## src/rtl/bcd_display_decoder.sv

```systemverilog
// Sequential binary-to-BCD decoder (double dabble) for the 7-seg path.
// Produces packed BCD digits, sign flag and leading-zero blank mask.
module bcd_display_decoder #(
  parameter int WIDTH  = 16,
  parameter int DIGITS = 5,
  parameter int SIGNED = 0
) (
  input  logic                  CLK,
  input  logic                  RST_N,
  input  logic                  start,
  input  logic [WIDTH-1:0]      Din,
  output logic                  busy,
  output logic                  done,
  output logic [4*DIGITS-1:0]   Dout_bcd,
  output logic                  neg,
  output logic [DIGITS-1:0]     blank,
  output logic [3:0]            Dis_1,
  output logic [3:0]            Dis_2
);

  localparam int BW = 4 * DIGITS;
  localparam int CW = $clog2(WIDTH + 1);
  localparam logic [DIGITS-1:0] BLANK_RST = ~(DIGITS'(1));

  typedef enum logic {
    IDLE,
    CONV
  } state_t;

  state_t          state_q;
  state_t          state_d;
  logic [WIDTH-1:0] mag_q;
  logic [BW-1:0]    scr_q;
  logic [CW-1:0]    cnt_q;
  logic             sign_q;
  logic [BW-1:0]    bcd_q;
  logic             neg_q;
  logic [DIGITS-1:0] blank_q;
  logic             done_q;

  logic             neg_in;
  logic [WIDTH-1:0] mag_in;
  logic [BW-1:0]    adj;
  logic [BW-1:0]    step_bcd;
  logic [WIDTH-1:0] step_mag;
  logic [DIGITS-1:0] blank_d;
  logic             last;
  logic             zero_run;

  // Negative inputs are converted as their magnitude.
  assign neg_in = (SIGNED != 0) && Din[WIDTH-1];
  assign mag_in = neg_in ? (~Din + WIDTH'(1)) : Din;
  assign last   = (state_q == CONV) && (cnt_q == CW'(WIDTH - 1));

  // One double-dabble step: add 3 to nibbles >= 5, then shift left.
  always_comb begin
    adj = scr_q;
    for (int i = 0; i < DIGITS; i++) begin
      if (scr_q[4*i +: 4] >= 4'd5)
        adj[4*i +: 4] = scr_q[4*i +: 4] + 4'd3;
    end
    step_bcd = {adj[BW-2:0], mag_q[WIDTH-1]};
    step_mag = {mag_q[WIDTH-2:0], 1'b0};
  end

  // Leading-zero mask from the final digits; ones digit always shown.
  always_comb begin
    blank_d  = '0;
    zero_run = 1'b1;
    for (int i = DIGITS - 1; i >= 1; i--) begin
      zero_run   = zero_run & (step_bcd[4*i +: 4] == 4'd0);
      blank_d[i] = zero_run;
    end
  end

  // State register.
  always_ff @(posedge CLK) begin
    if (!RST_N) state_q <= IDLE;
    else        state_q <= state_d;
  end

  // Next-state: accept start in IDLE, return after the last shift.
  always_comb begin
    state_d = state_q;
    unique case (state_q)
      IDLE: if (start) state_d = CONV;
      CONV: if (last)  state_d = IDLE;
      default: state_d = IDLE;
    endcase
  end

  // Shift datapath and output registers; outputs load only on completion.
  always_ff @(posedge CLK) begin
    if (!RST_N) begin
      mag_q   <= '0;
      scr_q   <= '0;
      cnt_q   <= '0;
      sign_q  <= 1'b0;
      bcd_q   <= '0;
      neg_q   <= 1'b0;
      blank_q <= BLANK_RST;
      done_q  <= 1'b0;
    end else begin
      done_q <= 1'b0;
      if (state_q == IDLE && start) begin
        mag_q  <= mag_in;
        sign_q <= neg_in;
        scr_q  <= '0;
        cnt_q  <= '0;
      end else if (state_q == CONV) begin
        mag_q <= step_mag;
        scr_q <= step_bcd;
        cnt_q <= cnt_q + CW'(1);
        if (last) begin
          bcd_q   <= step_bcd;
          neg_q   <= sign_q;
          blank_q <= blank_d;
          done_q  <= 1'b1;
        end
      end
    end
  end

  assign busy     = (state_q == CONV);
  assign done     = done_q;
  assign Dout_bcd = bcd_q;
  assign neg      = neg_q;
  assign blank    = blank_q;
  assign Dis_1    = bcd_q[3:0];
  assign Dis_2    = bcd_q[7:4];

endmodule

```

## config.mk

```make
export PLATFORM = ihp-sg13g2
export DESIGN_NAME = bcd_display_decoder
export DESIGN_NICKNAME = d
export VERILOG_FILES = /design/src/rtl/bcd_display_decoder.sv
export SDC_FILE = /design/constraint.sdc
export NUM_CORES = 1
export LEC_CHECK = 0
export ABC_AREA = 1
export BUFFER_PORTS_ARGS = -buffer_cell sg13g2_buf_1
export CORE_ASPECT_RATIO = 0.8
export CORE_MARGIN = 25
export CORE_UTILIZATION = 40
export CTS_BUF_LIST = sg13g2_buf_8
export DETAILED_ROUTE_END_ITERATION = 10
export SYNTH_ARGS = -nofsm -noshare
export SYNTH_HDL_FRONTEND = slang
export SYNTH_SLANG_ARGS = --single-unit
```

## constraint.sdc

```tcl
create_clock -name CLK -period 3.45 [get_ports CLK]
set_input_delay 0.69 -clock CLK [delete_from_list [all_inputs] [get_ports CLK]]
set_output_delay 0.69 -clock CLK [all_outputs]
set_load 0.1 [all_outputs]
```

---- Yosys cells after proc, flatten, opt, wreduce, memory -nomap -nowiden ----
Cells that the tools add are included.
storage, ports and cells
  register bits after elaboration ......... 67
  latch bits .............................. 0
  memory bits (writable) .................. 0
  memory bits (read-only) ................. 0
  input port bits ......................... 19
  output and inout bits ................... 36
  memories ................................ 0
cells by class
  add/subtract/negate cells ............... 6
  multiply operators ...................... 0
  div/mod/pow operators ................... 0
  magnitude comparators ................... 5
  eq/ne operators ......................... 1
  shift operators ......................... 0
  multiplexer cells ....................... 11
  bitwise operators ....................... 6
  reduce and logical (&&, ||, !) cells .... 10
operators by type and width
  cell                                                                count
  2-to-1 mux 16 bit                                                   2
  greater-or-equal comparator 4 x 3 -> 1 bit (second input constant)  5
  adder 4 x 2 -> 4 bit (second input constant)                        4
  logical NOT 4 bit                                                   4
  2-to-1 mux 4 bit                                                    4
  adder 5 x 1 -> 5 bit (second input constant)                        1
  == test 5 x 4 -> 1 bit (second input constant)                      1
  adder 3 x 2 -> 3 bit (second input constant)                        1
  bitwise AND 1 bit                                                   3
  2-to-1 mux 1 bit                                                    3
  2-to-1 mux 3 bit                                                    1
  inverter 1 bit                                                      3
  AND reduction 3 bit                                                 1
  OR reduction 3 bit                                                  1
  logical AND 1 bit                                                   2
  case mux 1 bit (2 select lines)                                     1
  nonzero test 2 bit                                                  1
  OR reduction 2 bit                                                  1

---- Longest topological paths before layout ----
Gate-level depths: netlist of the first run.
  word-level depth ........................ 6
  mapped depth ............................ 10
  gate-level depth less buffers ........... 10

---- Worst setup path after synthesis of the first run ----
Ideal clock, no wire load.
  kind .................................... register to output
  start ................................... register bcd_q[1], in the netlist Dout_bcd[1]
  end ..................................... output Dout_bcd[1]
  data arrival time ....................... 0.871 ns
  required time ........................... 2.760 ns
  path slack .............................. 1.889 ns
  stages on the path, launching flop included .. 2
  path through ............................ dfrbpq_1 > buf_1
RTL lines
  element                   line  RTL
  start: declaration        36    logic [BW-1:0] bcd_q;
  start signal: assignment  115   bcd_q <= step_bcd;
  end: declaration          14    output logic [4*DIGITS-1:0] Dout_bcd,
No word-level cell between the ends.

---- Final worst setup path of the first run ----
  start ................................... input start
  end ..................................... register scr_q[6]
on the way
  longest elaborated chain between the ends .. 2
ends and longest elaborated chain
  element                       line  RTL
  start: declaration            10    input logic start,
  logical AND 1 bit             105   if (state_q == IDLE && start) begin
  OR reduction 2 bit (no line)  n/a
  end signal: assignment        112   scr_q <= step_bcd;
  end: declaration              33    logic [BW-1:0] scr_q;
Every way passes these cells.
A chain may end at the register's enable or synchronous reset.

==> results.ini, run 1 <==
[finish]
syn_to_final_growth_pct = 22.26
drive_gt1_frac = 0.04800
stdcell_count = 500
final_nets = 508
nFillCells = 791
n_antenna_cell = 0

[timing]
hold_viol_final = 0
slew_violations = 0
fmax_ghz = 0.6466
rsz0062_at_grt = no
slew_headroom = 0.8244
tns_ns = 0
fin_skew_ns = 0.003362
period_share = 0.4483
worstMarginPinSlew_ns = 0.4403
setup_viol = 0
period_needed_ns = 1.547
drv_fanout = 1

[clocking]
clock_latency_ns = 0.23
ctsLongestPathBuffers = 2
ctsResizeCount = 0
cts_setup_buffers = 0
cts_tree = done
clk_pin_slew_ns = 0.03
h-tree-depth = 4
hold_buffers = 0
clock_sinks = 67
numCtsBuffers = 17
clockRootBuffer = buf_8

[detailed_routing]
metal3_length_um = 4575
firstDrtPassIters = 4
routedWlPerCell_um = 20.44
finalWirelength_um = 10220
metal2_length_um = 5533
route.detailed.drc = 0
antenna_left = 0
top_layer_used = Metal4
initialDrtViolationCount = 137
vias = 2613
vias_per_cell = 5.226
wl_metal4_um = 109

[place]
placedCellCount = 470
portBuffers = 52
dp_hpwl_um = 8150
place.gp.congestion = 0.5092

[worst_hold_path]
hp-start = blank[3]$_SDFFE_PN1P_
hp-class = reg -> reg

[pwr]
p_leak_nw = 438.6
ir_worst_vdd_v = 0.002348
power.density_nw_per_um2 = 255.4

[critical_path]
crit_top_cell = buf_1
crit_chain = buf_1, nand2_1, inv_1, nor2_1, buf_1, o21ai_1, a21oi_1
reg2reg_from = busy$_SDFF_PN0_
worst_path_max_delay_cell = nor2_1
cp.required_ns = 3.55
cp_max_fo = 8
worst-endpoint-arrival_ns = 1.64
critPathMaxStageDelay_ns = 0.29
worstSetupStartpoint = start
cp-start-kind = primary input
endpoint_kind = flip-flop
crit_type = in -> reg

[yosys]
synth_top_area_share = 0.5736
synth_area_um2 = 5723
synthTopCellsByCount = dfrbpq_1 (67), nand2_1 (50), o21ai_1 (46)
syn_inst = 355
synth_area_leader_cell = dfrbpq_1
synth-seq-cells = 67
yosysMostFrequentCell = dfrbpq_1
synth_cell_type_count = 20
ys_seq_area_frac = 0.5736
synthFlopType = dfrbpq_1
synth_area_leaders = dfrbpq_1 (57%), o21ai_1 (7.3%), nand2_1 (6.3%), a21oi_1 (5.4%), nor2_1 (4.7%)
yosys_warnings = 1
avgSynthCellArea_um2 = 16.12

[run_status]
violations = fanout limit
status = complete, but fails checks

[die]
fp-row-count = 27
die_x_um = 183.7
start_util = 0.4217
die_h_um = 157.0
core-area_um2 = 13570
die-area_um2 = 28840
num_io_pins = 55
well_tap_count = 0

[global_routing]
antenna_found_initial = 0
grt_max_degree = 17
grt-ovfl-total = 0
grt_pass1_wl_um = 16600
grt_pass1_vias = 2681
grt_usage = 0.05144

[flow_run]
maxCapViolCount = 0

-- kinds of logic (layout without fill, tap and decap cells) --
group	after synthesis	count (layout)	share of synthesized area
other	2	69	0.002537
and+or+nand+nor	125	125	0.1725
DFF	67	67	0.5736
buffers and inverters	57	135	0.06944
AOI/OAI and AO/OA	98	98	0.1667
xor gates and xnor gates	6	6	0.01522
-- state kept, by name, indices dropped and copies added, names as in the netlist --
signal	flops
Dout_bcd	20
blank	4
busy	1
cnt_q	5
done	1
mag_q	16
scr_q	20
-- routing by layer --
layer | vias up | track usage
Metal2 | 1150 | 0.1287
Metal1 | 1435 | -
Metal3 | 28 | 0.08253
Metal4 | 0 | 0
Metal5 | - | 0
-- final timing paths --
path                              endpoint  slack (ns)  depth (start not counted)
setup / recovery     scr_q[6]$_SDFFE_PP0P_        1.90                          7
hold / removal       blank[3]$_SDFFE_PN1P_        0.28                          2
setup reg to reg  Dout_bcd[4]$_SDFFE_PN0P_        1.97                         10
hold reg to reg      blank[3]$_SDFFE_PN1P_        0.28                          2
-- through the flow --
stage | hold slack [ns] | total power, mW | util | setup WS [ns] | area [um2]
after floorplan | 0.2782 | 1.170 | - | 1.889 | 6209
after global placement | 0.2754 | 1.196 | 0.4808 | 1.695 | 6525
after detailed placement | 0.2777 | 1.198 | 0.4808 | 1.663 | 6525
after CTS | 0.2894 | 1.801 | 0.5156 | 1.907 | 6996
after global routing | 0.3074 | 1.857 | 0.5156 | 1.782 | 6996
final | 0.2834 | 1.787 | 0.5156 | 1.903 | 6996
-- critical path: cells and delay by family --
| family | cells | cell delay [ns] |
|---|---|---|
| AOI/OAI and AO/OA | 2 | 0.15 |
| buffers and inverters | 3 | 0.44 |
| and+or+nand+nor | 2 | 0.37 |
-- power breakdown --
part / internal, mW / total [mW] / switching (mW)
sequential: 1.07 / 1.09 / 0.0119
combinational: 0.0312 / 0.103 / 0.0719
clock: 0.369 / 0.597 / 0.228
total: 1.47 / 1.79 / 0.312
-- cell type report --
class,count,area [um2],area share
sequential,67,3282,0.4691
multi-input combinational,229,2028,0.2899
timing repair buffer,72,522.5,0.07469
tie,69,500.8,0.07158
clock buffer,17,401.0,0.05731
inverter,33,190.5,0.02723
clock inverter,13,70.76,0.01011
-- cells in the final DEF, fill, tap and decap left out, drive strengths merged --
master / n
nand3: 4
buf: 89
xnor2: 6
dfrbpq: 67
nand2: 51
nor2b: 21
a22oi: 9
tielo: 2
nor3: 9
nor2: 40
a21oi: 34
tiehi: 67
inv: 46
a221oi: 9
o21ai: 46
(Power assumes the default switching activity.)
==> inputs of run 2 (changes only) <==
--- a/config.mk
+++ b/config.mk
@@ -5,7 +5,7 @@
 export SDC_FILE = /design/constraint.sdc
 export NUM_CORES = 1
 export LEC_CHECK = 0
-export ABC_AREA = 1
+export ABC_AREA = 0
 export BUFFER_PORTS_ARGS = -buffer_cell sg13g2_buf_1
 export CORE_ASPECT_RATIO = 0.8
 export CORE_MARGIN = 25
==> constraint.sdc (replaced) <==
create_clock -name CLK -period 1.6 [get_ports CLK]
set_input_delay 0.32 -clock CLK [delete_from_list [all_inputs] [get_ports CLK]]
set_output_delay 0.32 -clock CLK [all_outputs]
set_load 0.1 [all_outputs]
==> run 2 against run 1 <==
  * Critical endpoint is now busy
  * Cell count rose by 5.0%
  * Cell area rose by 7.1%
  * Clock skew increased by 0.00073 ns
  * Worst setup slack worse by 1.8 ns
  * Via count increased by 5.4%
  * Largest cell class unchanged
  * Global-route usage rose by 0.18 points
  * Sequential share of layout area fell by 3.1 points
  * Worst hold slack better by 0.019 ns
  * Sequential power is 110% higher
  * Critical path type is now reg -> out
  * The run still ends with fanout limit unresolved
  * Clock power rose by 120%
  * Die area rose by 5.3%
  * Synthesized cell count grew 5.9%
==> results.ini, run 2 <==
[clocking]
ctsLongestPathBuffers = 2
clockRootBuffer = buf_8
clock_latency_ns = 0.23
clock_sinks = 67
clk_pin_slew_ns = 0.03
ctsResizeCount = 0
hold_buffers = 0
numCtsBuffers = 17
cts_setup_buffers = 0
cts_tree = done
h-tree-depth = 4

[die]
well_tap_count = 0
core-area_um2 = 14580
die_x_um = 188.7
die-area_um2 = 30360
start_util = 0.4220
fp-row-count = 28
num_io_pins = 55
die_h_um = 160.9

[place]
portBuffers = 52
place.gp.congestion = 0.5140
dp_hpwl_um = 8869
placedCellCount = 495

[finish]
n_antenna_cell = 0
mostFrequentLayoutCells = buf_1 (83), nor2_1 (73), dfrbpq_1 (67), tiehi (67), a21oi_1 (36)
final_nets = 533
stdcell_count = 525
final_core_util = 0.5138
drive_gt1_frac = 0.03810
mostFrequentLayoutCell = buf_1
syn_to_final_growth_pct = 21.76

[critical_path]
cp-start-kind = flip-flop
crit_top_cell = buf_1
crit_chain = buf_1, buf_1, buf_1
worst-endpoint-arrival_ns = 1.13
critPathTopFamily = buffers and inverters
worst_path_max_delay_cell = buf_1
path_depth = 3
r2r_cells = 7
critPathMaxStageDelay_ns = 0.38
cp.required_ns = 1.28
endpoint_kind = primary output
cp_max_fo = 8
crit_buf_inv = 3
crit_type = reg -> out

[flow_run]
maxCapViolCount = 0

[timing]
fmax_ghz = 0.6908
period_needed_ns = 1.448
hold_viol_final = 0
fin_skew_ns = 0.004094
slew_headroom = 0.8244
slew_violations = 0
setup_viol = 0
hold_slack_ns = 0.3025
tns_ns = 0
rsz0062_at_grt = no
drv_fanout = 1
period_share = 0.9048
worstMarginPinSlew_ns = 0.4404

[run_status]
violations = fanout limit
status = complete, but fails checks

[pwr]
power_frac_seq = 0.609
clkPwrFrac = 0.336
power_frac_comb = 0.056
ir_worst_vdd_v = 0.004977
p_leak_nw = 470.7
p_sw_mw = 0.6395
p_int_mw = 3.191
power.density_nw_per_um2 = 511.4
swShare = 0.1669

[yosys]
syn_inst = 376
synth_cell_type_count = 24
synthTopCellsByCount = nor2_1 (73), dfrbpq_1 (67), a21oi_1 (36)
yosysMostFrequentCell = nor2_1
yosys_warnings = 1
synth_top_area_share = 0.5335
synth_area_um2 = 6153
avgSynthCellArea_um2 = 16.36
synth-seq-cells = 67
synthFlopType = dfrbpq_1
ys_seq_area_frac = 0.5335
synth_area_leader_cell = dfrbpq_1
synth_area_leaders = dfrbpq_1 (53%), nor2_1 (8.6%), mux2_1 (6.8%), a21oi_1 (5.3%), nor2b_1 (5.2%)

[global_routing]
grt.busiest_layer = Metal2
grt_usage = 0.05326
gr-usage-metal3 = 0.08951
grt_max_degree = 17
grt_pass1_vias = 2926
grt_use_metal4 = 0
antenna_found_initial = 0
gr-usage-metal2 = 0.1276
grt_pass1_wl_um = 18360
grt-ovfl-total = 0

[detailed_routing]
route.detailed.drc = 0
antenna_left = 0
initialDrtViolationCount = 188
finalWirelength_um = 11240
vias = 2754
wl_metal4_um = 197
metal3_length_um = 5198
firstDrtPassIters = 4
metal2_length_um = 5841
vias_per_cell = 5.246
routedWlPerCell_um = 21.40

[worst_hold_path]
hold_path_depth = 2
hp-class = reg -> reg

[run 2: logic make-up (layout without fill, tap and decap cells)]
family                 Yosys count  after routing  synth area share
XOR/XNOR                         8              8           0.01887
AO/OA/AOI/OAI                   64             64           0.09905
flip-flops                      67             67            0.5335
buffers and inverters           36            118           0.04158
AND/OR/NAND/NOR                176            176            0.2368
other                            2             69          0.002359
multiplexers                    23             23           0.06783
[run 2: path summary, 6_finish.rpt]
kind                                          startpoint                  endpoint  slack [ns]
worst min register to register  Dout_bcd[9]$_SDFFE_PN0P_  Dout_bcd[9]$_SDFFE_PN0P_        0.30
worst max-delay path                     busy$_SDFF_PN0_                      busy        0.15
worst min-delay path            Dout_bcd[9]$_SDFFE_PN0P_  Dout_bcd[9]$_SDFFE_PN0P_        0.30
worst max register to register     cnt_q[0]$_SDFFE_PP0P_  Dout_bcd[6]$_SDFFE_PN0P_        0.21
[run 2: routing by layer]
metal,vias to the layer above,part of all wire
Metal2,1190,0.52
Metal3,45,0.46
Metal4,0,0.018
Metal5,-,0
Metal1,1519,-
[run 2: metrics by stage]
stage / cell area [um2] / setup WS (ns) / total power, mW
final: 7492 / 0.1523 / 3.831
after global routing: 7492 / 0.02463 / 3.973
after CTS: 7492 / 0.1336 / 3.858
after detailed placement: 7020 / 0.2066 / 2.562
after global placement: 7020 / 0.2631 / 2.556
after floorplan: 6639 / 0.08866 / 2.509
[run 2: area by class of cell]
cell class	count	area, um2
fillers	855	7089
flip-flops and latches	67	3282
multi-input cells	271	2600
repair buffers	85	620.5
tie cells	69	500.8
clock buffers	17	401.0
clock inverters	13	70.76
inverters	3	16.33
[run 2: tightest hold or removal path, stage by stage (launching register included)]
cell and delay, ns:
dfrbpq_1 0.18, nand2_1 0.04, a21oi_1 0.05
[run 2: power by group through the flow]
stage          logic [mW]  clock network (mW)  registers [mW]
6_report            0.214                1.29            2.33
5_1_grt             0.241                1.40            2.33
2_1_floorplan       0.159                   0            2.35
4_1_cts             0.212                1.31            2.33
3_3_place_gp        0.206                   0            2.35
3_5_place_dp        0.210                   0            2.35
==> inputs of run 3 (changes only) <==
--- a/config.mk
+++ b/config.mk
@@ -9,9 +9,10 @@
 export BUFFER_PORTS_ARGS = -buffer_cell sg13g2_buf_1
 export CORE_ASPECT_RATIO = 0.8
 export CORE_MARGIN = 25
-export CORE_UTILIZATION = 40
+export CORE_UTILIZATION = 55
 export CTS_BUF_LIST = sg13g2_buf_8
 export DETAILED_ROUTE_END_ITERATION = 10
+export PLACE_DENSITY = 0.79
 export SYNTH_ARGS = -nofsm -noshare
 export SYNTH_HDL_FRONTEND = slang
 export SYNTH_SLANG_ARGS = --single-unit
==> run 3 against run 2 <==
  * The run still ends with fanout limit unresolved
  * Critical endpoint is now scr_q[10]$_SDFFE_PP0P_
  * Clock power is essentially flat
  * Cell count shrank 0.38%
  * Global-route usage grew 1.0 points
  * Via count shrank 2.4%
  * Clock skew grew 0.00082 ns
  * Die area shrank 20%
  * Highest routed layer unchanged
  * Critical path type is now reg -> reg
  * Cell area shrank 0.22%
==> results.ini, run 3 (synthesized netlist as in run 2, its figures left out) <==
[clocking]
cts_setup_buffers = 0
h-tree-depth = 4
clock_sinks = 67
ctsResizeCount = 0
cts_tree = done
clock_latency_ns = 0.23
numCtsBuffers = 17
clockRootBuffer = buf_8
clk_pin_slew_ns = 0.03
ctsLongestPathBuffers = 2
hold_buffers = 0

[critical_path]
critPathMaxStageDelay_ns = 0.23
crit_top_cell = buf_1
crit_type = reg -> reg
cp.required_ns = 1.71
worst_path_max_delay_cell = dfrbpq_1
endpoint_kind = flip-flop
worst-endpoint-arrival_ns = 1.49
cp_max_fo = 8
crit_chain = buf_1, buf_1, buf_1, buf_1, nor2_1, a21oi_1, nor2b_1
cp-start-kind = flip-flop

[timing]
tns_ns = 0
rsz0062_at_grt = no
hold_viol_final = 0
period_share = 0.8636
fmax_ghz = 0.7237
worstMarginPinSlew_ns = 0.4595
slew_headroom = 0.8168
setup_viol = 0
fin_skew_ns = 0.004916
slew_violations = 0
period_needed_ns = 1.382
setup_ws_ns = 0.2182
drv_fanout = 1

[pwr]
ir_worst_vdd_v = 0.009718
p_leak_nw = 229.4
power.density_nw_per_um2 = 511.1

[detailed_routing]
initialDrtViolationCount = 144
vias_per_cell = 5.138
vias = 2687
finalWirelength_um = 10990
route.detailed.drc = 0
antenna_left = 0
firstDrtPassIters = 4
routedWlPerCell_um = 21.01

[global_routing]
gr-usage-metal3 = 0.09659
antenna_found_initial = 0
grt_use_metal4 = 0
grt.busiest_layer = Metal2
grt_max_degree = 17
gr-usage-metal2 = 0.1652
grt_pass1_wl_um = 17600
grt-ovfl-total = 0
grt_pass1_vias = 2802
grt_usage = 0.06359

[finish]
final_core_util = 0.7007
mostFrequentLayoutCell = buf_1
n_antenna_cell = 0
multi_input_area_um2 = 2600
syn_to_final_growth_pct = 21.50
mostFrequentLayoutCells = buf_1 (82), nor2_1 (73), dfrbpq_1 (67), tiehi (67), a21oi_1 (36)
drive_gt1_frac = 0.03633
nFillCells = 535
register_area_um2 = 3282
final_nets = 531

[place]
pre_cts_ws_ns = 0.2656
place.gp.congestion = 0.5041
dp_hpwl_um = 8812
portBuffers = 52

[die]
fp-row-count = 24
num_io_pins = 55
die_x_um = 168.3
core-area_um2 = 10670
well_tap_count = 0
die_h_um = 144.6
die-area_um2 = 24330
start_util = 0.5767

[run_status]
violations = fanout limit
status = complete, but fails checks

[flow_run]
maxCapViolCount = 0

[worst_hold_path]
hp-class = reg -> reg

[run 3: worst paths after layout]
kind	start	to	slack [ns]	cells after the start
setup / recovery	busy$_SDFF_PN0_	scr_q[10]$_SDFFE_PP0P_	0.22	7
hold / removal	mag_q[5]$_SDFFE_PN0P_	mag_q[6]$_SDFFE_PN0P_	0.30	2
setup reg to reg	busy$_SDFF_PN0_	scr_q[10]$_SDFFE_PP0P_	0.22	7
hold reg to reg	mag_q[5]$_SDFFE_PN0P_	mag_q[6]$_SDFFE_PN0P_	0.30	2
[run 3: metal layers]
layer	routed length, um	part of all wire	up-vias
Metal4	72	0.0066	0
Metal2	6340	0.58	1142
Metal5	0	0	-
Metal1	-	-	1520
Metal3	4573	0.42	25
[run 3: power by group]
| group | switching (mW) | internal (mW) |
|---|---|---|
| clock | 0.480 | 0.796 |
| combinational | 0.128 | 0.0848 |
| sequential | 0.0226 | 2.31 |
[run 3: final cells by class]
type                    count  share of cell area
multi-input cells         271              0.3478
inverters                   3            0.002184
clock buffers              17             0.05364
flip-flops and latches     67              0.4391
clock inverters            13            0.009466
tie cells                  69             0.06699
repair buffers             83             0.08083
[run 3: worst max-delay path, delay by kind of cell, from the launching register on]
family | cells | cell delay, ns
buffers and inverters | 4 | 0.78
DFF | 1 | 0.23
and+or+nand+nor | 2 | 0.18
AOI/OAI and AO/OA | 1 | 0.07
[run 3: metrics by stage]
stage | cell area, um2 | std cells | power, mW | hold slack (ns)
after global routing | 7475 | 523 | 3.954 | 0.3144
after global placement | 7004 | 493 | 2.553 | 0.2875
after detailed placement | 7004 | 493 | 2.560 | 0.2923
after floorplan | 6639 | 443 | 2.509 | 0.2830
final | 7475 | 523 | 3.821 | 0.2994
after CTS | 7475 | 523 | 3.841 | 0.3008
